The PDK used here is IHP SG13G2 with a modified .lib file: the timing, capacitance and power values were changed, while the .lef, .gds and wire RC files are unchanged. All results below are for the modified .lib, and differ from what the original PDK gives.

`src/rtl/bpsk_pkg.sv`:
```
// Shared definitions for the BPSK transmit scheduler: state encoding and symbol length helper.
package bpsk_pkg;

  localparam logic [1:0] IDLE = 2'd0;
  localparam logic [1:0] WARM = 2'd1;
  localparam logic [1:0] PRE  = 2'd2;
  localparam logic [1:0] DATA = 2'd3;

  typedef enum logic [1:0] {
    StIdle = IDLE,
    StWarm = WARM,
    StPre  = PRE,
    StData = DATA
  } state_e;

  function automatic int unsigned samples_per_sym(input int unsigned num,
                                                  input int unsigned sym_periods);
    return 4 * num * sym_periods;
  endfunction

endpackage

```
`src/rtl/symbol_timer.sv`:
```
// Sample/period counter pair marking the first and final cycle of every BPSK symbol.
module symbol_timer
  import bpsk_pkg::*;
#(
  parameter int unsigned NUM         = 2,
  parameter int unsigned SYM_PERIODS = 4
) (
  input  logic clk_sig,
  input  logic rst_n,
  input  logic i_clr,
  input  logic i_en,
  output logic o_sym_start,
  output logic o_sym_end
);

  localparam int unsigned PerLen = 4 * NUM;
  localparam int unsigned SW     = $clog2(PerLen);
  localparam int unsigned PW     = (SYM_PERIODS > 1) ? $clog2(SYM_PERIODS) : 1;
  localparam logic [SW-1:0] SampMax = SW'(PerLen - 1);
  localparam logic [PW-1:0] PerMax  = PW'(SYM_PERIODS - 1);

  logic [SW-1:0] r_samp;
  logic [PW-1:0] r_per;
  logic          w_samp_wrap;
  logic          w_per_wrap;

  assign w_samp_wrap = (r_samp == SampMax);
  assign w_per_wrap  = (r_per == PerMax);

  always_ff @(posedge clk_sig or negedge rst_n) begin
    if (!rst_n) begin
      r_samp <= '0;
      r_per  <= '0;
    end else if (i_clr) begin
      r_samp <= '0;
      r_per  <= '0;
    end else if (i_en) begin
      if (w_samp_wrap) begin
        r_samp <= '0;
        r_per  <= w_per_wrap ? '0 : r_per + 1'b1;
      end else begin
        r_samp <= r_samp + 1'b1;
      end
    end
  end

  assign o_sym_start = i_en && (r_samp == '0) && (r_per == '0);
  assign o_sym_end   = i_en && w_samp_wrap && w_per_wrap;

endmodule

```
`src/rtl/bpsk_tx_scheduler.sv`:
```
// BPSK frame sequencer: gates the carrier through its reset and emits +/- carrier per bit.
// Define BPSK_PREAMBLE_EN to prefix each frame with PRE_SYMS all-ones symbols.
module bpsk_tx_scheduler
  import bpsk_pkg::*;
#(
  parameter int unsigned WIDTH       = 16,
  parameter int unsigned NUM         = 2,
  parameter int unsigned SYM_PERIODS = 4,
  parameter int unsigned CAR_LAT     = 2,
  parameter int unsigned PRE_SYMS    = 8
) (
  input  logic             clk_sig,
  input  logic             rst_n,
  input  logic             bit_valid,
  input  logic             bit_data,
  input  logic             bit_last,
  output logic             bit_ready,
  output logic             carrier_rst_n,
  input  logic [WIDTH-1:0] carrier_sig,
  output logic [WIDTH-1:0] mod_sig,
  output logic             mod_valid,
  output logic             sym_strobe,
  output logic             busy,
  output logic             underrun
);

  localparam int unsigned WW = (CAR_LAT > 1) ? $clog2(CAR_LAT) : 1;
  localparam logic [WW-1:0]    WarmMax = WW'(CAR_LAT - 1);
  localparam logic [WIDTH-1:0] MostNeg = {1'b1, {(WIDTH - 1) {1'b0}}};
  localparam logic [WIDTH-1:0] MostPos = {1'b0, {(WIDTH - 1) {1'b1}}};

  if (SYM_PERIODS < 1 || CAR_LAT < 1 || PRE_SYMS < 1 ||
      samples_per_sym(NUM, SYM_PERIODS) == 0) begin : g_param_check
    $error("bpsk_tx_scheduler: illegal parameter value");
  end

  state_e           r_state, w_state_d;
  logic             r_bit, w_bit_d;
  logic             r_last, w_last_d;
  logic [WW-1:0]    r_warm_cnt, w_warm_cnt_d;
  logic             w_ready;
  logic             w_underrun_d;
  logic             w_tx_en;
  logic             w_tx_bit;
  logic             w_sym_start;
  logic             w_sym_end;
  logic [WIDTH-1:0] w_mod_d;
  logic [WIDTH-1:0] r_mod_sig;
  logic             r_mod_valid;
  logic             r_sym_strobe;
  logic             r_underrun;

`ifdef BPSK_PREAMBLE_EN
  localparam int unsigned PCW = (PRE_SYMS > 1) ? $clog2(PRE_SYMS) : 1;
  localparam logic [PCW-1:0] PreMax = PCW'(PRE_SYMS - 1);
  logic [PCW-1:0] r_pre_cnt, w_pre_cnt_d;
`endif

  assign w_tx_en  = (r_state == StPre) || (r_state == StData);
  assign w_tx_bit = (r_state == StData) ? r_bit : 1'b1;

  symbol_timer #(
    .NUM        (NUM),
    .SYM_PERIODS(SYM_PERIODS)
  ) u_symbol_timer (
    .clk_sig    (clk_sig),
    .rst_n      (rst_n),
    .i_clr      (!w_tx_en),
    .i_en       (w_tx_en),
    .o_sym_start(w_sym_start),
    .o_sym_end  (w_sym_end)
  );

  always_comb begin
    w_state_d    = r_state;
    w_bit_d      = r_bit;
    w_last_d     = r_last;
    w_warm_cnt_d = '0;
    w_underrun_d = 1'b0;
    w_ready      = 1'b0;
`ifdef BPSK_PREAMBLE_EN
    w_pre_cnt_d  = r_pre_cnt;
`endif
    unique case (r_state)
      StIdle: begin
        w_ready = 1'b1;
        if (bit_valid) begin
          w_bit_d   = bit_data;
          w_last_d  = bit_last;
          w_state_d = StWarm;
        end
      end
      StWarm: begin
        w_warm_cnt_d = r_warm_cnt + 1'b1;
        if (r_warm_cnt == WarmMax) begin
          w_warm_cnt_d = '0;
`ifdef BPSK_PREAMBLE_EN
          w_pre_cnt_d  = '0;
          w_state_d    = StPre;
`else
          w_state_d    = StData;
`endif
        end
      end
`ifdef BPSK_PREAMBLE_EN
      StPre: begin
        if (w_sym_end) begin
          if (r_pre_cnt == PreMax) begin
            w_state_d = StData;
          end else begin
            w_pre_cnt_d = r_pre_cnt + 1'b1;
          end
        end
      end
`endif
      StData: begin
        // Next bit is only offered in the final cycle so symbols abut without a gap.
        if (w_sym_end) begin
          if (r_last) begin
            w_state_d = StIdle;
          end else begin
            w_ready = 1'b1;
            if (bit_valid) begin
              w_bit_d  = bit_data;
              w_last_d = bit_last;
            end else begin
              w_underrun_d = 1'b1;
              w_state_d    = StIdle;
            end
          end
        end
      end
      default: w_state_d = StIdle;
    endcase
  end

  always_comb begin
    w_mod_d = '0;
    if (w_tx_en) begin
      if (w_tx_bit) begin
        w_mod_d = carrier_sig;
      end else if (carrier_sig == MostNeg) begin
        w_mod_d = MostPos;
      end else begin
        w_mod_d = (~carrier_sig) + WIDTH'(1);
      end
    end
  end

  always_ff @(posedge clk_sig or negedge rst_n) begin
    if (!rst_n) begin
      r_state      <= StIdle;
      r_bit        <= 1'b0;
      r_last       <= 1'b0;
      r_warm_cnt   <= '0;
      r_mod_sig    <= '0;
      r_mod_valid  <= 1'b0;
      r_sym_strobe <= 1'b0;
      r_underrun   <= 1'b0;
    end else begin
      r_state      <= w_state_d;
      r_bit        <= w_bit_d;
      r_last       <= w_last_d;
      r_warm_cnt   <= w_warm_cnt_d;
      r_mod_sig    <= w_mod_d;
      r_mod_valid  <= w_tx_en;
      r_sym_strobe <= w_sym_start;
      r_underrun   <= w_underrun_d;
    end
  end

`ifdef BPSK_PREAMBLE_EN
  always_ff @(posedge clk_sig or negedge rst_n) begin
    if (!rst_n) begin
      r_pre_cnt <= '0;
    end else begin
      r_pre_cnt <= w_pre_cnt_d;
    end
  end
`endif

  // Ready must read 0 while reset is held, before any clock edge.
  assign bit_ready     = w_ready & rst_n;
  assign carrier_rst_n = (r_state != StIdle);
  assign busy          = (r_state != StIdle);
  assign mod_sig       = r_mod_sig;
  assign mod_valid     = r_mod_valid;
  assign sym_strobe    = r_sym_strobe;
  assign underrun      = r_underrun;

endmodule

```
`config.mk`:
```
export PLATFORM = ihp-sg13g2
export DESIGN_NAME = bpsk_tx_scheduler
export DESIGN_NICKNAME = d
export VERILOG_FILES = /design/src/rtl/bpsk_pkg.sv /design/src/rtl/symbol_timer.sv /design/src/rtl/bpsk_tx_scheduler.sv
export SDC_FILE = /design/constraint.sdc
export NUM_CORES = 1
export LEC_CHECK = 0
export BUFFER_PORTS_ARGS = -buffer_cell sg13g2_buf_2
export CAP_MARGIN = 0
export CORE_MARGIN = 20
export CORE_UTILIZATION = 47
export CTS_CLUSTER_SIZE = 6
export DETAILED_ROUTE_END_ITERATION = 16
export LIB_FILES = /design/modified/sg13g2_stdcell_typ_1p20V_25C.lib
export PLACE_DENSITY_LB_ADDON = 0.12
export SETUP_SLACK_MARGIN = 0.02
export SLEW_MARGIN = 25
export SYNTH_ARGS = -nofsm -noshare
export SYNTH_HDL_FRONTEND = slang
export SYNTH_SLANG_ARGS = --single-unit
```
`constraint.sdc`:
```
create_clock -name clk_sig -period 1.32 [get_ports clk_sig]
set_input_delay 0.198 -clock clk_sig [delete_from_list [all_inputs] [get_ports clk_sig]]
set_output_delay 0.198 -clock clk_sig [all_outputs]
set_load 0.02 [all_outputs]
```
`ihp-sg13g2_excerpts/config.mk`:
```
# Excerpt of ihp-sg13g2/config.mk
# A value set with ?= is a default, which the design's own settings replace.
export DONT_USE_CELLS += \
sg13g2_lgcp_1 \
sg13g2_sighold \
sg13g2_slgcp_1 \
sg13g2_dfrbp_2
export MIN_ROUTING_LAYER    ?= Metal2
export MAX_ROUTING_LAYER    ?= Metal5
```
`ihp-sg13g2_excerpts/tech.lef`:
```
# Excerpt of ihp-sg13g2/lef/sg13g2_tech.lef
LAYER Metal1
  TYPE ROUTING ;
  DIRECTION HORIZONTAL ;
  PITCH 0.42 ;
  WIDTH 0.16 ;
END Metal1
LAYER Metal2
  TYPE ROUTING ;
  DIRECTION VERTICAL ;
  PITCH 0.48 ;
  WIDTH 0.20 ;
END Metal2
LAYER Metal3
  TYPE ROUTING ;
  DIRECTION HORIZONTAL ;
  PITCH 0.42 ;
  WIDTH 0.20 ;
END Metal3
LAYER Metal4
  TYPE ROUTING ;
  DIRECTION VERTICAL ;
  PITCH 0.48 ;
  WIDTH 0.20 ;
END Metal4
LAYER Metal5
  TYPE ROUTING ;
  DIRECTION HORIZONTAL ;
  PITCH 0.42 ;
  WIDTH 0.20 ;
END Metal5
# Excerpt of ihp-sg13g2/lef/sg13g2_stdcell.lef
SITE CoreSite
  CLASS CORE ;
  SIZE 0.48 BY 3.78 ;
END CoreSite
```
`ihp-sg13g2_excerpts/setRC.tcl`:
```
# Excerpt of ihp-sg13g2/setRC.tcl
# kohm/um and pF/um, for estimates until the routed wires are extracted.
set_layer_rc -layer Metal2 -resistance 2.53519E-03 -capacitance 1.69121E-04
set_layer_rc -layer Metal3 -resistance 1.54329E-03 -capacitance 1.82832E-04
set_layer_rc -layer Metal4 -resistance 6.31424E-04 -capacitance 1.66454E-04
set_layer_rc -layer Metal5 -resistance 6.84051E-04 -capacitance 8.57431E-05
set_wire_rc -signal -resistance 2.07259E-03 -capacitance 1.73072E-04
set_wire_rc -clock -resistance 2.48603E-03 -capacitance 1.44812E-04
```
`ihp-sg13g2_excerpts/modified/cells.lib`:
```
/* Modified .lib (not the original IHP SG13G2 values) */
/* Excerpt of the modified library that the flow read. Cells: for some kinds of gate, the type with
   the most total area after synthesis of run 1. Some cells of the worst setup path after layout of
   run 1 are included. Delay tables are given for some arcs of that path, cut to the rows and
   columns near its slews and loads. Further tables are examples, with their first few index points
   only. Everything else is left out. */
/* /design/modified/sg13g2_stdcell_typ_1p20V_25C.lib (modified) */
library (sg13g2_stdcell_typ_1p20V_25C) {
  delay_model : table_lookup;
  capacitive_load_unit (1,pf);
  leakage_power_unit : "1pW";
  time_unit : "1ns";
  voltage_unit : "1V";
  nom_voltage : 1.2;
  power_lut_template (POWER_7x7ds1) {
    variable_1 : input_transition_time;
    variable_2 : total_output_net_capacitance;
  }
  lu_table_template (TIMING_DELAY_7x7ds1) {
    variable_1 : input_net_transition;
    variable_2 : total_output_net_capacitance;
  }
  power_lut_template (passive_POWER_7x1ds1) {
    variable_1 : input_transition_time;
  }
  cell (sg13g2_a21oi_2) {
    area : 14.5152;
    cell_leakage_power : 171.709;
    pin (Y) {
      direction : "output";
      function : "!((A1*A2)+B1)";
      timing () {
        related_pin : "A1";
        timing_sense : negative_unate;
        timing_type : combinational;
        cell_rise (TIMING_DELAY_7x7ds1) {
          index_1 ("0.0186, 0.0966");
          index_2 ("0.001, 0.0468");
          values ( \
            "0.0375665, 0.157098", \
            "0.0592222, 0.185586" \
          );
        }
      }
    }
    pin (A1) {
      direction : "input";
      capacitance : 0.00395287;
    }
    pin (A2) {
      direction : "input";
      capacitance : 0.00413459;
    }
    pin (B1) {
      direction : "input";
      capacitance : 0.00383527;
    }
  }
  cell (sg13g2_and2_1) {
    area : 9.072;
    cell_leakage_power : 86.6943;
    pin (X) {
      direction : "output";
      function : "(A*B)";
    }
    pin (A) {
      direction : "input";
      capacitance : 0.00177979;
    }
    pin (B) {
      direction : "input";
      capacitance : 0.00177528;
    }
  }
  cell (sg13g2_and4_1) {
    area : 14.5152;
    pin (X) {
      direction : "output";
      function : "(A*B*C*D)";
      timing () {
        related_pin : "C";
        timing_sense : positive_unate;
        timing_type : combinational;
        cell_rise (TIMING_DELAY_7x7ds1) {
          index_1 ("0.0186, 0.0966");
          index_2 ("0.001, 0.0234");
          values ( \
            "0.147888, 0.238592", \
            "0.178744, 0.269763" \
          );
        }
      }
    }
    pin (A) {
      direction : "input";
      capacitance : 0.00165884;
    }
    pin (B) {
      direction : "input";
      capacitance : 0.00174705;
    }
    pin (C) {
      direction : "input";
      capacitance : 0.00174383;
    }
    pin (D) {
      direction : "input";
      capacitance : 0.0017494;
    }
  }
  cell (sg13g2_buf_1) {
    area : 7.2576;
    cell_leakage_power : 104.801;
    pin (X) {
      direction : "output";
      function : "A";
    }
    pin (A) {
      direction : "input";
      capacitance : 0.00178808;
    }
  }
  cell (sg13g2_buf_2) {
    area : 9.072;
    pin (X) {
      direction : "output";
      function : "A";
      timing () {
        related_pin : "A";
        timing_sense : positive_unate;
        timing_type : combinational;
        cell_rise (TIMING_DELAY_7x7ds1) {
          index_1 ("0.0186, 0.0966, 0.174");
          index_2 ("0.001, 0.0468");
          values ( \
            "0.0510222, 0.114844", \
            "0.0850926, 0.149898", \
            "0.107137, 0.17329" \
          );
        }
      }
    }
    pin (A) {
      direction : "input";
      capacitance : 0.00206922;
    }
  }
  cell (sg13g2_dfrbpq_1) {
    area : 48.9888;
    cell_leakage_power : 510.516;
    pin (Q) {
      direction : "output";
      function : "IQ";
    }
    pin (CLK) {
      direction : "input";
      capacitance : 0.00221574;
      internal_power () {
        rise_power (passive_POWER_7x1ds1) {
          index_1 ("0.0186, 0.0966");
          values ( \
            "0.00994212, 0.00959445" \
          );
        }
      }
    }
    pin (D) {
      direction : "input";
      capacitance : 0.0011357;
    }
    pin (RESET_B) {
      direction : "input";
      capacitance : 0.00406933;
    }
    ff (IQ,IQN) {
      clear : "RESET_B'";
      clocked_on : "CLK";
      next_state : "D";
    }
  }
  cell (sg13g2_dfrbpq_2) {
    area : 50.8032;
    pin (Q) {
      direction : "output";
      function : "IQ";
      timing () {
        related_pin : "CLK";
        timing_sense : non_unate;
        timing_type : rising_edge;
        cell_rise (TIMING_DELAY_7x7ds1) {
          index_1 ("0.0186, 0.0966");
          index_2 ("0.001, 0.0468");
          values ( \
            "0.150731, 0.215321", \
            "0.184525, 0.249107" \
          );
        }
      }
    }
    pin (CLK) {
      direction : "input";
      capacitance : 0.00222325;
    }
    pin (D) {
      direction : "input";
      capacitance : 0.00113862;
    }
    pin (RESET_B) {
      direction : "input";
      capacitance : 0.00410458;
    }
    ff (IQ,IQN) {
      clear : "RESET_B'";
      clocked_on : "CLK";
      next_state : "D";
    }
  }
  cell (sg13g2_inv_1) {
    area : 5.4432;
    cell_leakage_power : 44.7323;
    pin (Y) {
      direction : "output";
      function : "!(A)";
      timing () {
        related_pin : "A";
        timing_sense : negative_unate;
        timing_type : combinational;
        cell_rise (TIMING_DELAY_7x7ds1) {
          index_1 ("0.0186, 0.0966, 0.174");
          index_2 ("0.001, 0.0234, 0.039");
          values ( \
            "0.0141896, 0.0585789, 0.0884145", \
            "0.027485, 0.0878915, 0.118916", \
            "0.0341269, 0.111111, 0.145754" \
          );
        }
      }
    }
    pin (A) {
      direction : "input";
      capacitance : 0.00232263;
    }
  }
  cell (sg13g2_mux2_1) {
    area : 18.144;
    cell_leakage_power : 120.706;
    pin (X) {
      direction : "output";
      function : "(!S*A0)+(S*A1)";
      timing () {
        related_pin : "A0";
        timing_sense : positive_unate;
        timing_type : combinational;
        cell_rise (TIMING_DELAY_7x7ds1) {
          index_1 ("0.0186, 0.0966");
          index_2 ("0.001, 0.0234, 0.039");
          values ( \
            "0.0692086, 0.131073, 0.169959", \
            "0.100319, 0.162475, 0.201445" \
          );
        }
      }
    }
    pin (A0) {
      direction : "input";
      capacitance : 0.00278055;
    }
    pin (A1) {
      direction : "input";
      capacitance : 0.00288461;
    }
    pin (S) {
      direction : "input";
      capacitance : 0.00505031;
    }
  }
  cell (sg13g2_nand2_1) {
    area : 7.2576;
    cell_leakage_power : 37.373;
    pin (Y) {
      direction : "output";
      function : "!(A*B)";
    }
    pin (A) {
      direction : "input";
      capacitance : 0.00239532;
    }
    pin (B) {
      direction : "input";
      capacitance : 0.00247184;
    }
  }
  cell (sg13g2_nand3_1) {
    area : 9.072;
    pin (Y) {
      direction : "output";
      function : "!(A*B*C)";
      timing () {
        related_pin : "A";
        timing_sense : negative_unate;
        timing_type : combinational;
        cell_fall (TIMING_DELAY_7x7ds1) {
          index_1 ("0.0186, 0.0966, 0.174");
          index_2 ("0.001, 0.0234");
          values ( \
            "0.047444, 0.194662", \
            "0.0749742, 0.234447", \
            "0.0924839, 0.272515" \
          );
        }
      }
    }
    pin (A) {
      direction : "input";
      capacitance : 0.00239021;
    }
    pin (B) {
      direction : "input";
      capacitance : 0.00249788;
    }
    pin (C) {
      direction : "input";
      capacitance : 0.00247271;
    }
  }
  cell (sg13g2_nor2_1) {
    area : 7.2576;
    cell_leakage_power : 38.1448;
    pin (Y) {
      direction : "output";
      function : "!(A+B)";
      internal_power () {
        related_pin : "B";
        rise_power (POWER_7x7ds1) {
          index_1 ("0.0186, 0.0966");
          index_2 ("0.001, 0.0234, 0.039");
          values ( \
            "0.00231879, 0.0027525, 0.0027551", \
            "0.0022322, 0.00248956, 0.00252643" \
          );
        }
      }
    }
    pin (A) {
      direction : "input";
      capacitance : 0.0026758;
    }
    pin (B) {
      direction : "input";
      capacitance : 0.00256877;
    }
  }
  cell (sg13g2_nor3_2) {
    area : 16.3296;
    pin (Y) {
      direction : "output";
      function : "!(A+B+C)";
      timing () {
        related_pin : "B";
        timing_sense : negative_unate;
        timing_type : combinational;
        cell_rise (TIMING_DELAY_7x7ds1) {
          index_1 ("0.0186, 0.0966, 0.174");
          index_2 ("0.001, 0.0468");
          values ( \
            "0.07699, 0.32058", \
            "0.1062, 0.355201", \
            "0.123528, 0.386363" \
          );
        }
      }
    }
    pin (A) {
      direction : "input";
      capacitance : 0.00506853;
    }
    pin (B) {
      direction : "input";
      capacitance : 0.00506158;
    }
    pin (C) {
      direction : "input";
      capacitance : 0.00490323;
    }
  }
  cell (sg13g2_o21ai_1) {
    area : 9.072;
    cell_leakage_power : 60.7872;
    pin (Y) {
      direction : "output";
      function : "!((A1+A2)*B1)";
      timing () {
        related_pin : "A1";
        timing_sense : negative_unate;
        timing_type : combinational;
        cell_rise (TIMING_DELAY_7x7ds1) {
          index_1 ("0.0186, 0.0966, 0.174");
          index_2 ("0.001, 0.0234, 0.039");
          values ( \
            "0.046789, 0.156539, 0.231689", \
            "0.0667438, 0.179222, 0.25457", \
            "0.0797188, 0.198635, 0.274259" \
          );
        }
      }
      internal_power () {
        related_pin : "B1";
        rise_power (POWER_7x7ds1) {
          index_1 ("0.0186, 0.0966");
          index_2 ("0.001, 0.0234");
          values ( \
            "0.00177792, 0.00231708", \
            "0.00161691, 0.00206929" \
          );
        }
      }
    }
    pin (A1) {
      direction : "input";
      capacitance : 0.00306811;
    }
    pin (A2) {
      direction : "input";
      capacitance : 0.00303995;
    }
    pin (B1) {
      direction : "input";
      capacitance : 0.00292076;
    }
  }
  cell (sg13g2_or4_2) {
    area : 16.3296;
    cell_leakage_power : 110.555;
    pin (X) {
      direction : "output";
      function : "(A+B+C+D)";
      timing () {
        related_pin : "A";
        timing_sense : positive_unate;
        timing_type : combinational;
        cell_rise (TIMING_DELAY_7x7ds1) {
          index_1 ("0.0186, 0.0966, 0.174");
          index_2 ("0.001, 0.0468");
          values ( \
            "0.0862635, 0.170204", \
            "0.13664, 0.220858", \
            "0.173312, 0.259529" \
          );
        }
      }
    }
    pin (A) {
      direction : "input";
      capacitance : 0.00223409;
    }
    pin (B) {
      direction : "input";
      capacitance : 0.00217076;
    }
    pin (C) {
      direction : "input";
      capacitance : 0.00214324;
    }
    pin (D) {
      direction : "input";
      capacitance : 0.00206891;
    }
  }
  cell (sg13g2_xnor2_1) {
    area : 14.5152;
    cell_leakage_power : 107.122;
    pin (Y) {
      direction : "output";
      function : "!(A^B)";
      timing () {
        related_pin : "A";
        timing_sense : non_unate;
        timing_type : combinational;
        cell_rise (TIMING_DELAY_7x7ds1) {
          index_1 ("0.0186, 0.0966, 0.174");
          index_2 ("0.001, 0.0234, 0.039");
          values ( \
            "0.056028, 0.192007, 0.284637", \
            "0.0843959, 0.22514, 0.318145", \
            "0.102019, 0.253758, 0.347566" \
          );
        }
      }
    }
    pin (A) {
      direction : "input";
      capacitance : 0.00556557;
    }
    pin (B) {
      direction : "input";
      capacitance : 0.00503743;
    }
  }
}
```
Results with the modified .lib:
Word-level counts from Yosys, hierarchy flattened:

Index checks and enable logic that the tools add are counted.

* bitwise gates (word level): 2
* reductions and logical operators: 13
* add/sub/neg operators: 4
* multiplexer cells: 33
* equality and inequality tests: 12

Operators by type and width (count)
* 2-to-1 mux 16 bit: 3
* adder 16 x 1 -> 16 bit, second input constant: 1
* equality test 16 bit, second input constant: 1
* 2-to-1 mux 1 bit: 16
* 2-to-1 mux 2 bit: 8
* inverter 16 bit: 1
* != test 2 bit, second input constant: 4
* equality test 2 bit, second input constant: 3
* 2-to-1 mux 3 bit: 2
* one-hot mux 1 bit (2 select lines): 3
* one-hot mux 2 bit (3 select lines): 1
* AND reduction 3 bit: 2
* logical AND 1 bit: 4
* logical NOT 2 bit: 2
* AND reduction 4 bit: 1
* nonzero test 2 bit: 2
* adder 3 x 1 -> 3 bit, second input constant: 1
* equality test 3 bit, second input constant: 1
* logical NOT 3 bit: 1
* != test 3 bit, second input constant: 1
* adder 2 x 1 -> 2 bit, second input constant: 1
* equality test 2 x 1 -> 1 bit, second input constant: 1
* != test 2 x 1 -> 1 bit, second input constant: 1
* adder 1 bit, second input constant: 1
* other kinds (2): 2

* logic and storage cells: 74
* flip-flop bits (word level): 29
* input bits: 21
* output and inout port bits: 22

Logic depth before layout (Yosys ltp):

Gate-level depths: netlist of run 1.

* depth after elaboration: 7
* gate-level depth with buffers: 6
* mapped depth without buffers: 5

Modules after synthesis:

A second synthesis of run 1 with hierarchy kept.

* cell total of the unflattened synthesis: 161
* area total of the unflattened synthesis: 2676.2 um^2

By module, submodules not included
* bpsk_tx_scheduler: sequential area each 1175.7 um^2, cells each 137, area each 2231.7 um^2, instances 1
* symbol_timer: sequential area each 244.9 um^2, cells each 24, area each 444.5 um^2, instances 1

Least setup slack after synthesis of run 1:

OpenSTA, ideal clock, no wires.

* path kind: input-to-reg
* start: input port carrier_sig[1]
* end: register r_mod_sig[11] (netlist: mod_sig[11])
* buffers on the path: 1
* path slack: 0.041 ns
* required time: 1.210 ns
* stages: 6
* library setup time: 0.110 ns
* arrival: 1.169 ns
* path through: nor4_2 > nand4_1 > or3_1 > or4_1 > buf_4 > a21oi_2

* cells in the longest elaborated chain, start to end: 5
* elaborated cells on any way between the ends: 6
* those cells by class: add/sub: 1; eq/ne: 1; mux: 3; bitwise: 1

RTL lines
* from (decl): line bpsk_tx_scheduler.sv:19 `input logic [WIDTH-1:0] carrier_sig,`
* inverter 16 bit: line bpsk_tx_scheduler.sv:145 `w_mod_d = (~carrier_sig) + WIDTH'(1);`
* adder 16 x 1 -> 16 bit: line bpsk_tx_scheduler.sv:145
* 2-to-1 mux 16 bit *: line bpsk_tx_scheduler.sv:142 `end else if (carrier_sig == MostNeg) begin`
* 2-to-1 mux 16 bit *: line bpsk_tx_scheduler.sv:140 `if (w_tx_bit) begin`
* 2-to-1 mux 16 bit *: line bpsk_tx_scheduler.sv:139 `if (w_tx_en) begin`
* named net w_mod_d[11]: line bpsk_tx_scheduler.sv:47 `logic [WIDTH-1:0] w_mod_d;`
* to (signal assigned): line bpsk_tx_scheduler.sv:165 `r_mod_sig <= w_mod_d;`
* to (decl): line bpsk_tx_scheduler.sv:48 `logic [WIDTH-1:0] r_mod_sig;`

Mark *: on every way through the listed nets, which the timed path passes. The rest lies on a longest branch.
A chain may end at the register's enable or synchronous reset.

Worst setup path in the final report of run 1:

* start: register u_symbol_timer.r_samp[1]
* end: output port bit_ready

* cells in the longest elaborated chain, start to end: 6

RTL lines
* from (decl): line symbol_timer.sv:22 `logic [SW-1:0] r_samp;`
* from (signal assigned): line symbol_timer.sv:42 `r_samp <= r_samp + 1'b1;`
* equality test 3 bit: line symbol_timer.sv:27 `assign w_samp_wrap = (r_samp == SampMax);`
* logical AND 1 bit (2 in series): line symbol_timer.sv:48 `assign o_sym_end = i_en && w_samp_wrap && w_per_wrap;`
* 2-to-1 mux 1 bit: line bpsk_tx_scheduler.sv:118 `if (w_sym_end) begin`
* one-hot mux 1 bit (2 select lines): line bpsk_tx_scheduler.sv:84 `unique case (r_state)`
* bitwise AND 1 bit: line bpsk_tx_scheduler.sv:183 `assign bit_ready = w_ready & rst_n;`
* to (decl): line bpsk_tx_scheduler.sv:17 `output logic bit_ready,`

No other way between the ends.

Cells and area after synthesis of run 1, for the excerpt's cell types:

Instances and area
* dfrbpq_1: count 29, area of all instances 1420.7 um^2
* o21ai_1: count 13, area of all instances 117.9 um^2
* nor2_1: count 16, area of all instances 116.1 um^2
* xnor2_1: count 8, area of all instances 116.1 um^2
* a21oi_2: count 7, area of all instances 101.6 um^2
* nand2_1: count 11, area of all instances 79.8 um^2
* inv_1: count 9, area of all instances 49.0 um^2
* nand3_1: count 4, area of all instances 36.3 um^2
* buf_1: count 4, area of all instances 29.0 um^2
* and2_1: count 3, area of all instances 27.2 um^2
* mux2_1: count 1, area of all instances 18.1 um^2
* or4_2: count 1, area of all instances 16.3 um^2
* and4_1: count 1, area of all instances 14.5 um^2
* types not in the excerpt (13): count 36, area of all instances 415.5 um^2
* all cells: count 143, area of all instances 2558.3 um^2

Cell delays on the worst setup path of the routed design of run 1:

Loads are pin plus wire capacitance. Wire resistance can move a delay away from a plain table lookup.

* path kind: reg-to-output
* launch clock arrival: 0.1745 ns

Arc by arc
* dfrbpq_2: timing arc CLK to Q, edge in and out rise to rise, wire delay to the input 0.0000 ns, input slew 0.0302 ns, fanout 4, output load 0.0146 pF, cell delay 0.1750 ns
* and4_1: timing arc C to X, edge in and out rise to rise, wire delay to the input 0.0001 ns, input slew 0.0386 ns, fanout 2, output load 0.0080 pF, cell delay 0.1842 ns
* nand3_1: timing arc A to Y, edge in and out rise to fall, wire delay to the input 0.0001 ns, input slew 0.0611 ns, fanout 2, output load 0.0081 pF, cell delay 0.1110 ns
* nor3_2: timing arc B to Y, edge in and out fall to rise, wire delay to the input 0.0000 ns, input slew 0.1033 ns, fanout 2, output load 0.0077 pF, cell delay 0.1444 ns
* nor2_1: timing arc B to Y, edge in and out rise to fall, wire delay to the input 0.0001 ns, input slew 0.1068 ns, fanout 1, output load 0.0042 pF, cell delay 0.0667 ns
* nor2b_1: timing arc A to Y, edge in and out fall to rise, wire delay to the input 0.0000 ns, input slew 0.0610 ns, fanout 1, output load 0.0060 pF, cell delay 0.0943 ns
* buf_2: timing arc A to X, edge in and out rise to rise, wire delay to the input 0.0001 ns, input slew 0.0867 ns, fanout 1, output load 0.0239 pF, cell delay 0.1129 ns

* arrival: 1.0638 ns
* required time: 1.1220 ns
* path slack: 0.0582 ns

Results with the modified .lib:
==> results of run 1 <==
==> power groups by stage <==
stage               combinational [mW]  sequential, mW  clock [mW]
floorplan                        0.315            1.74           0
global placement                 0.807            1.60           0
detailed placement               0.830            1.60           0
CTS                              0.835            1.60       0.461
global route                     0.936            1.61       0.499
finish                           0.843            1.59       0.447
==> stage by stage <==
stage	hold slack, ns	utilization	setup TNS [ns]	power [mW]	instances
after floorplan	0.211	-	0	2.06	143
after global placement	0.222	0.607	0	2.40	199
after detailed placement	0.236	0.607	-0.0110	2.43	199
after CTS	0.163	0.641	0	2.89	213
after global routing	0.163	0.647	-0.0515	3.05	216
final	0.173	0.647	0	2.88	216
==> final cells by class <==
cell class,count,share of cell area
flip-flops and latches,29,0.442
inverters,9,0.0152
clock buffers,9,0.0404
clock inverters,3,0.00505
repair buffers,66,0.172
multi-input cells,100,0.325
==> state kept, by name, summed over array words and instances (netlist names) <==
signal                 count
u_symbol_timer.r_samp      3
r_state                    2
u_symbol_timer.r_per       2
mod_valid                  1
mod_sig                   16
r_bit                      1
sym_strobe                 1
r_warm_cnt                 1
underrun                   1
r_last                     1
==> worst max-delay path, delay by kind of cell (launching register included) <==
kind | cells | cell delay [ns]
buf+inv | 1 | 0.11
flops | 1 | 0.17
simple gates | 5 | 0.59
==> logic make-up after synthesis <==
| group | Yosys count | share of synthesized area |
|---|---|---|
| AO/OA/AOI/OAI | 32 | 0.134 |
| XOR/XNOR | 16 | 0.0908 |
| buffers and inverters | 14 | 0.0362 |
| flip-flops | 29 | 0.555 |
| multiplexers | 1 | 0.00709 |
| AND/OR/NAND/NOR | 51 | 0.177 |
==> worst paths after layout <==
check,end,slack (ns),from
max,bit_ready,0.06,u_symbol_timer.r_samp[1]
min,underrun,0.17,bit_valid
max reg2reg,r_bit,0.28,u_symbol_timer.r_samp[1]
max in group asynchronous,mod_sig[5],0.76,rst_n
min reg2reg,mod_valid,0.24,r_state[1]
min in group asynchronous,mod_valid,0.19,rst_n
==> layout by cell type (no fill, tap or decap) <==
cell,count
dfrbpq_1,25
or2_1,1
nor2_1,16
a21oi_2,7
a21o_1,1
mux2_1,1
a221oi_1,2
and2_1,3
nor2b_1,3
o21ai_1,13
nor3_2,1
and4_1,1
a21oi_1,9
nor4_1,1
dfrbpq_2,4
buf_4,9
xor2_1,8
nand2_1,11
xnor2_1,8
nor3_1,5
or4_2,1
nand3_1,4
inv_1,12
buf_2,43
or4_1,1
nor4_2,1
or3_1,1
buf_1,23
nand4_1,1
==> layer usage <==
| metal | vias up | global-route usage | share of wire |
|---|---|---|---|
| Metal5 | - | 0 | 0 |
| Metal4 | 0 | 0 | 0.027 |
| Metal3 | 31 | 0.0773 | 0.41 |
| Metal2 | 556 | 0.146 | 0.57 |
| Metal1 | 650 | - | - |
==> what timing repair did <==
item,in CTS,in global routing
pin swaps,2,2
setup endpoints to repair,1,1
setup buffers,2,3
gates resized for setup,1,4
hold endpoints to repair,0,0
==> impl_metrics.env, run 1 <==
export IMPL_grt_pass1_vias=1263
export IMPL_ys_types=26
export IMPL_fmax_mhz=792
export IMPL_slowest_stage="and4_1"
export IMPL_grt_pass1_wl_um=7540
export IMPL_pwr_share_clk=0.155
export IMPL_worst_pin_slew_ns=0.309
export IMPL_cp_cell_sequence="and4_1 > nand3_1 > nor3_2 > nor2_1 > nor2b_1 > buf_2"
export IMPL_path_clk_slew_ns=0.03
export IMPL_p_per_area_mw_per_mm2=892
export IMPL_dr_wl_metal4_um=129
export IMPL_cts_num_sinks=29
export IMPL_ant_nets=0
export IMPL_hp_class="in -> reg"
export IMPL_swShare=0.255
export IMPL_cts_root_buf="buf_4"
export IMPL_clock_latency_ns=0.18
export IMPL_criticalPathCategory="reg -> out"
export IMPL_fin_ws_ns=0.0582
export IMPL_ys_seq_elements=29
export IMPL_ys_flop_type="dfrbpq_1"
export IMPL_worstHoldPathCells=2
export IMPL_nWellTaps=0
export IMPL_outcome="finished clean"
export IMPL_startpoint_type="flop"
export IMPL_synth_top_area_share=0.555
export IMPL_power_switching_mw=0.735
export IMPL_critPathArrivalTime_ns=1.06
export IMPL_wl_per_cell_um=22.4
export IMPL_drt_iter0_drc=60
export IMPL_multi_input_area_mm2=0.00105
export IMPL_synth_cell_area_mm2=0.00256
export IMPL_gp_congestion=0.515
export IMPL_setup_viol=0
export IMPL_routed_wl_um=4840
export IMPL_synth_area_top_cells="dfrbpq_1, o21ai_1, nor2_1"
export IMPL_pin_count=43
export IMPL_place_ws_ns=-0.00555
export IMPL_htreeDepth=3
export IMPL_rsz0062_at_grt="yes"
export IMPL_fin_nets=236
export IMPL_maxCapViolCount=0
export IMPL_die_x_um=114
export IMPL_viasPerCell=5.73
export IMPL_drcViolationCount=0
export IMPL_regArea_mm2=0.00143
export IMPL_final_min_clock_period_ns=1.26
export IMPL_die_area_mm2=0.0129
export IMPL_wl_metal3_um=1980
export IMPL_dpl_hpwl_um=3860
export IMPL_slew_headroom=0.877
export IMPL_hold_viol=0
export IMPL_vdd_drop_max_mv=4.57
export IMPL_internal_power_mw=2.15
export IMPL_routed_via_count=1237
export IMPL_cts_tree="done"
export IMPL_crit_fanout=4
export IMPL_gr_total_overflow=0
export IMPL_n_antenna_cell=0
export IMPL_grt_use_total=0.0537
export IMPL_yosysSeqAreaShare=0.555
export IMPL_coreArea_mm2=0.00500
export IMPL_finClkSkew_ns=0.00270
export IMPL_drv_slew=0
export IMPL_drive_gt1_frac=0.306
export IMPL_drv_fanout=0
export IMPL_clockBufferDepth=2
export IMPL_synthTopCellsByCount="dfrbpq_1, nor2_1, o21ai_1, nand2_1"
export IMPL_antenna_found_initial=0
export IMPL_rows=18
export IMPL_end_kind="output pin"
export IMPL_initial_utilization=0.512
export IMPL_synthToLayoutAreaGrowth_pct=26.4
export IMPL_syn_avg_cell_area_um2=17.9
export IMPL_routedLengthmetal2_um=2740
export IMPL_reg2regPathDepth=7
export IMPL_post_dp_cell_area_mm2=0.00304
export IMPL_p_seq_frac=0.553
export IMPL_fin_crit_sh=0.956
export IMPL_yosysWarningCount=1
export IMPL_yosysTopAreaCell="dfrbpq_1"
export IMPL_fin_area_mm2=0.00323
export IMPL_required_ns=1.12
export IMPL_cp_slowest_stage_delay_ns=0.18
export IMPL_portBuffers=42
export IMPL_nFillCells=250
export IMPL_synth_cells=143
export IMPL_yosysMostFrequentCell="dfrbpq_1"
export IMPL_firstDrtPassIters=4
export IMPL_cts_hold_buf=0
export IMPL_die_h_um=114
export IMPL_grt_max_degree=9
export IMPL_combPwrFrac=0.292
export IMPL_syn_nets=164
export IMPL_cts_buffers=9
export IMPL_power_leakage_nw=98.3
(Power assumes the default switching activity.)
==> inputs of run 2 (changes only) <==
CELL_PAD_IN_SITES_DETAIL_PLACEMENT = 1   (was not set)
CELL_PAD_IN_SITES_GLOBAL_PLACEMENT = 2   (was not set)
CORE_MARGIN = not set   (was 20)
CORE_UTILIZATION = 31   (was 47)
PLACE_DENSITY = 0.84   (was not set)
PLACE_DENSITY_LB_ADDON = not set   (was 0.12)
Results with the modified .lib:
==> impl_metrics.env, run 2 (same netlist as run 1, synthesis figures left out) <==
export IMPL_cts_tree="done"
export IMPL_cp_slowest_stage_delay_ns=0.21
export IMPL_cts_buffers=9
export IMPL_coreArea_mm2=0.00785
export IMPL_rows=23
export IMPL_largest_reg_flops=16
export IMPL_cts_hold_buf=0
export IMPL_firstDrtPassIters=4
export IMPL_hold_viol=0
export IMPL_final_min_clock_period_ns=1.28
export IMPL_required_ns=1.12
export IMPL_die_area_mm2=0.0158
export IMPL_grt_use_total=0.0457
export IMPL_ant_nets=0
export IMPL_end_kind="output pin"
export IMPL_slew_headroom=0.922
export IMPL_grt_pass1_vias=1215
export IMPL_vdd_drop_max_mv=6.81
export IMPL_maxCapViolCount=0
export IMPL_drcViolationCount=0
export IMPL_post_dp_cell_area_mm2=0.00303
export IMPL_setup_viol=0
export IMPL_synthToLayoutAreaGrowth_pct=25.7
export IMPL_cp_cell_sequence="and4_1 > nand3_1 > nor3_2 > nor2_2 > nor2b_1 > buf_2"
export IMPL_fmax_mhz=784
export IMPL_r2r_start="u_symbol_timer.r_per[0]"
export IMPL_drt_iter0_drc=33
export IMPL_final_cell_mix="buf_2, dfrbpq_1, buf_1, nor2_1, o21ai_1"
export IMPL_n_antenna_cell=0
export IMPL_gp_congestion=0.507
export IMPL_htreeDepth=3
export IMPL_p_per_area_mw_per_mm2=895
export IMPL_hp_class="in -> reg"
export IMPL_cts_num_sinks=29
export IMPL_outcome="finished clean"
export IMPL_drv_slew=0
export IMPL_dr_wl_metal4_um=42
export IMPL_rrSetupSlack_ns=0.28
export IMPL_startpoint_type="flop"
export IMPL_layout_commonest_cell="buf_2"
export IMPL_hold_ws_ns=0.169
export IMPL_routed_wl_um=4900
export IMPL_fin_area_mm2=0.00322
export IMPL_fin_nets=233
export IMPL_finClkSkew_ns=0.00171
export IMPL_grt_pass1_wl_um=7630
export IMPL_viasPerCell=5.39
export IMPL_pin_count=43
export IMPL_slowest_stage="and4_1"
export IMPL_fin_crit_sh=0.967
export IMPL_worst_pin_slew_ns=0.196
export IMPL_clockBufferDepth=2
export IMPL_antenna_found_initial=0
export IMPL_grt_max_degree=9
export IMPL_crit_fanout=3
export IMPL_routed_via_count=1149
export IMPL_path_clk_slew_ns=0.03
export IMPL_rsz0062_at_grt="yes"
export IMPL_worstHoldStart="bit_valid"
export IMPL_wl_per_cell_um=23.0
export IMPL_drive_gt1_frac=0.315
export IMPL_power_leakage_nw=209
export IMPL_startpoint="u_symbol_timer.r_per[0]"
export IMPL_portBuffers=42
export IMPL_drv_fanout=0
export IMPL_die_h_um=126
export IMPL_critPathArrivalTime_ns=1.08
export IMPL_criticalPathCategory="reg -> out"
export IMPL_routedLengthmetal2_um=2820
export IMPL_gr_total_overflow=0
export IMPL_wl_metal3_um=2040
export IMPL_cts_root_buf="buf_4"
export IMPL_die_x_um=126
export IMPL_clock_latency_ns=0.18
export IMPL_dpl_hpwl_um=3960
export IMPL_initial_utilization=0.326
export IMPL_nWellTaps=0
==> run 2: changes by cell type in the layout (fill, tap and decap cells not counted) <==
cell,before,now
nor2_1,16,15
nor2_2,0,1
buf_1,23,20
==> run 2: path summary, 6_finish.rpt <==
| check | cells past startpoint | endpoint |
|---|---|---|
| min in group asynchronous | 1 | u_symbol_timer.r_samp[0] |
| setup reg to reg | 6 | r_bit |
| setup / recovery | 6 | bit_ready |
| hold reg to reg | 0 | mod_valid |
| hold / removal | 2 | underrun |
| max in group asynchronous | 3 | mod_sig[14] |
==> run 2: through the flow <==
step           utilization  setup TNS [ns]  total power [mW]  worst slack, ns  cells
2_1_floorplan            -               0              2.06           0.0410    143
3_3_place_gp         0.386               0              2.42           0.0649    198
3_5_place_dp         0.386         -0.0101              2.44          -0.0101    198
4_1_cts              0.406               0              2.90           0.0261    210
5_1_grt              0.410         -0.0215              3.06          -0.0215    213
6_report             0.410               0              2.88           0.0438    213
==> run 2: repair_timing <==
action	4_1_cts	5_1_grt
resized for setup	1	5
pin swaps	1	2
endpoints found under the setup margin	1	1
setup buffers	0	3
endpoints found under the hold margin	0	0
==> run 2: layout make-up <==
cell class | count | area, µm²
sequential | 29 | 1430
clock buffer | 9 | 131
multi-input combinational | 100 | 1060
clock inverter | 3 | 16.3
fill | 573 | 4630
inverter | 9 | 49.0
timing repair buffer | 63 | 535
==> run 2: report_power, final <==
group,internal [mW],switching (mW)
clock,0.280,0.170
combinational,0.357,0.473
sequential,1.51,0.0895
total,2.15,0.732
==> run 2: per-layer routing <==
| metal | vias to the layer above | share of wire | global-route usage |
|---|---|---|---|
| Metal5 | - | 0 | 0 |
| Metal4 | 0 | 0.0086 | 0 |
| Metal3 | 8 | 0.42 | 0.0669 |
| Metal2 | 499 | 0.58 | 0.123 |
| Metal1 | 642 | - | - |
==> run 2: critical path, delay by kind of cell (launching register included) <==
| kind | cells | cell delay, ns |
|---|---|---|
| and+or+nand+nor | 5 | 0.63 |
| DFF | 1 | 0.17 |
| buffers and inverters | 1 | 0.10 |
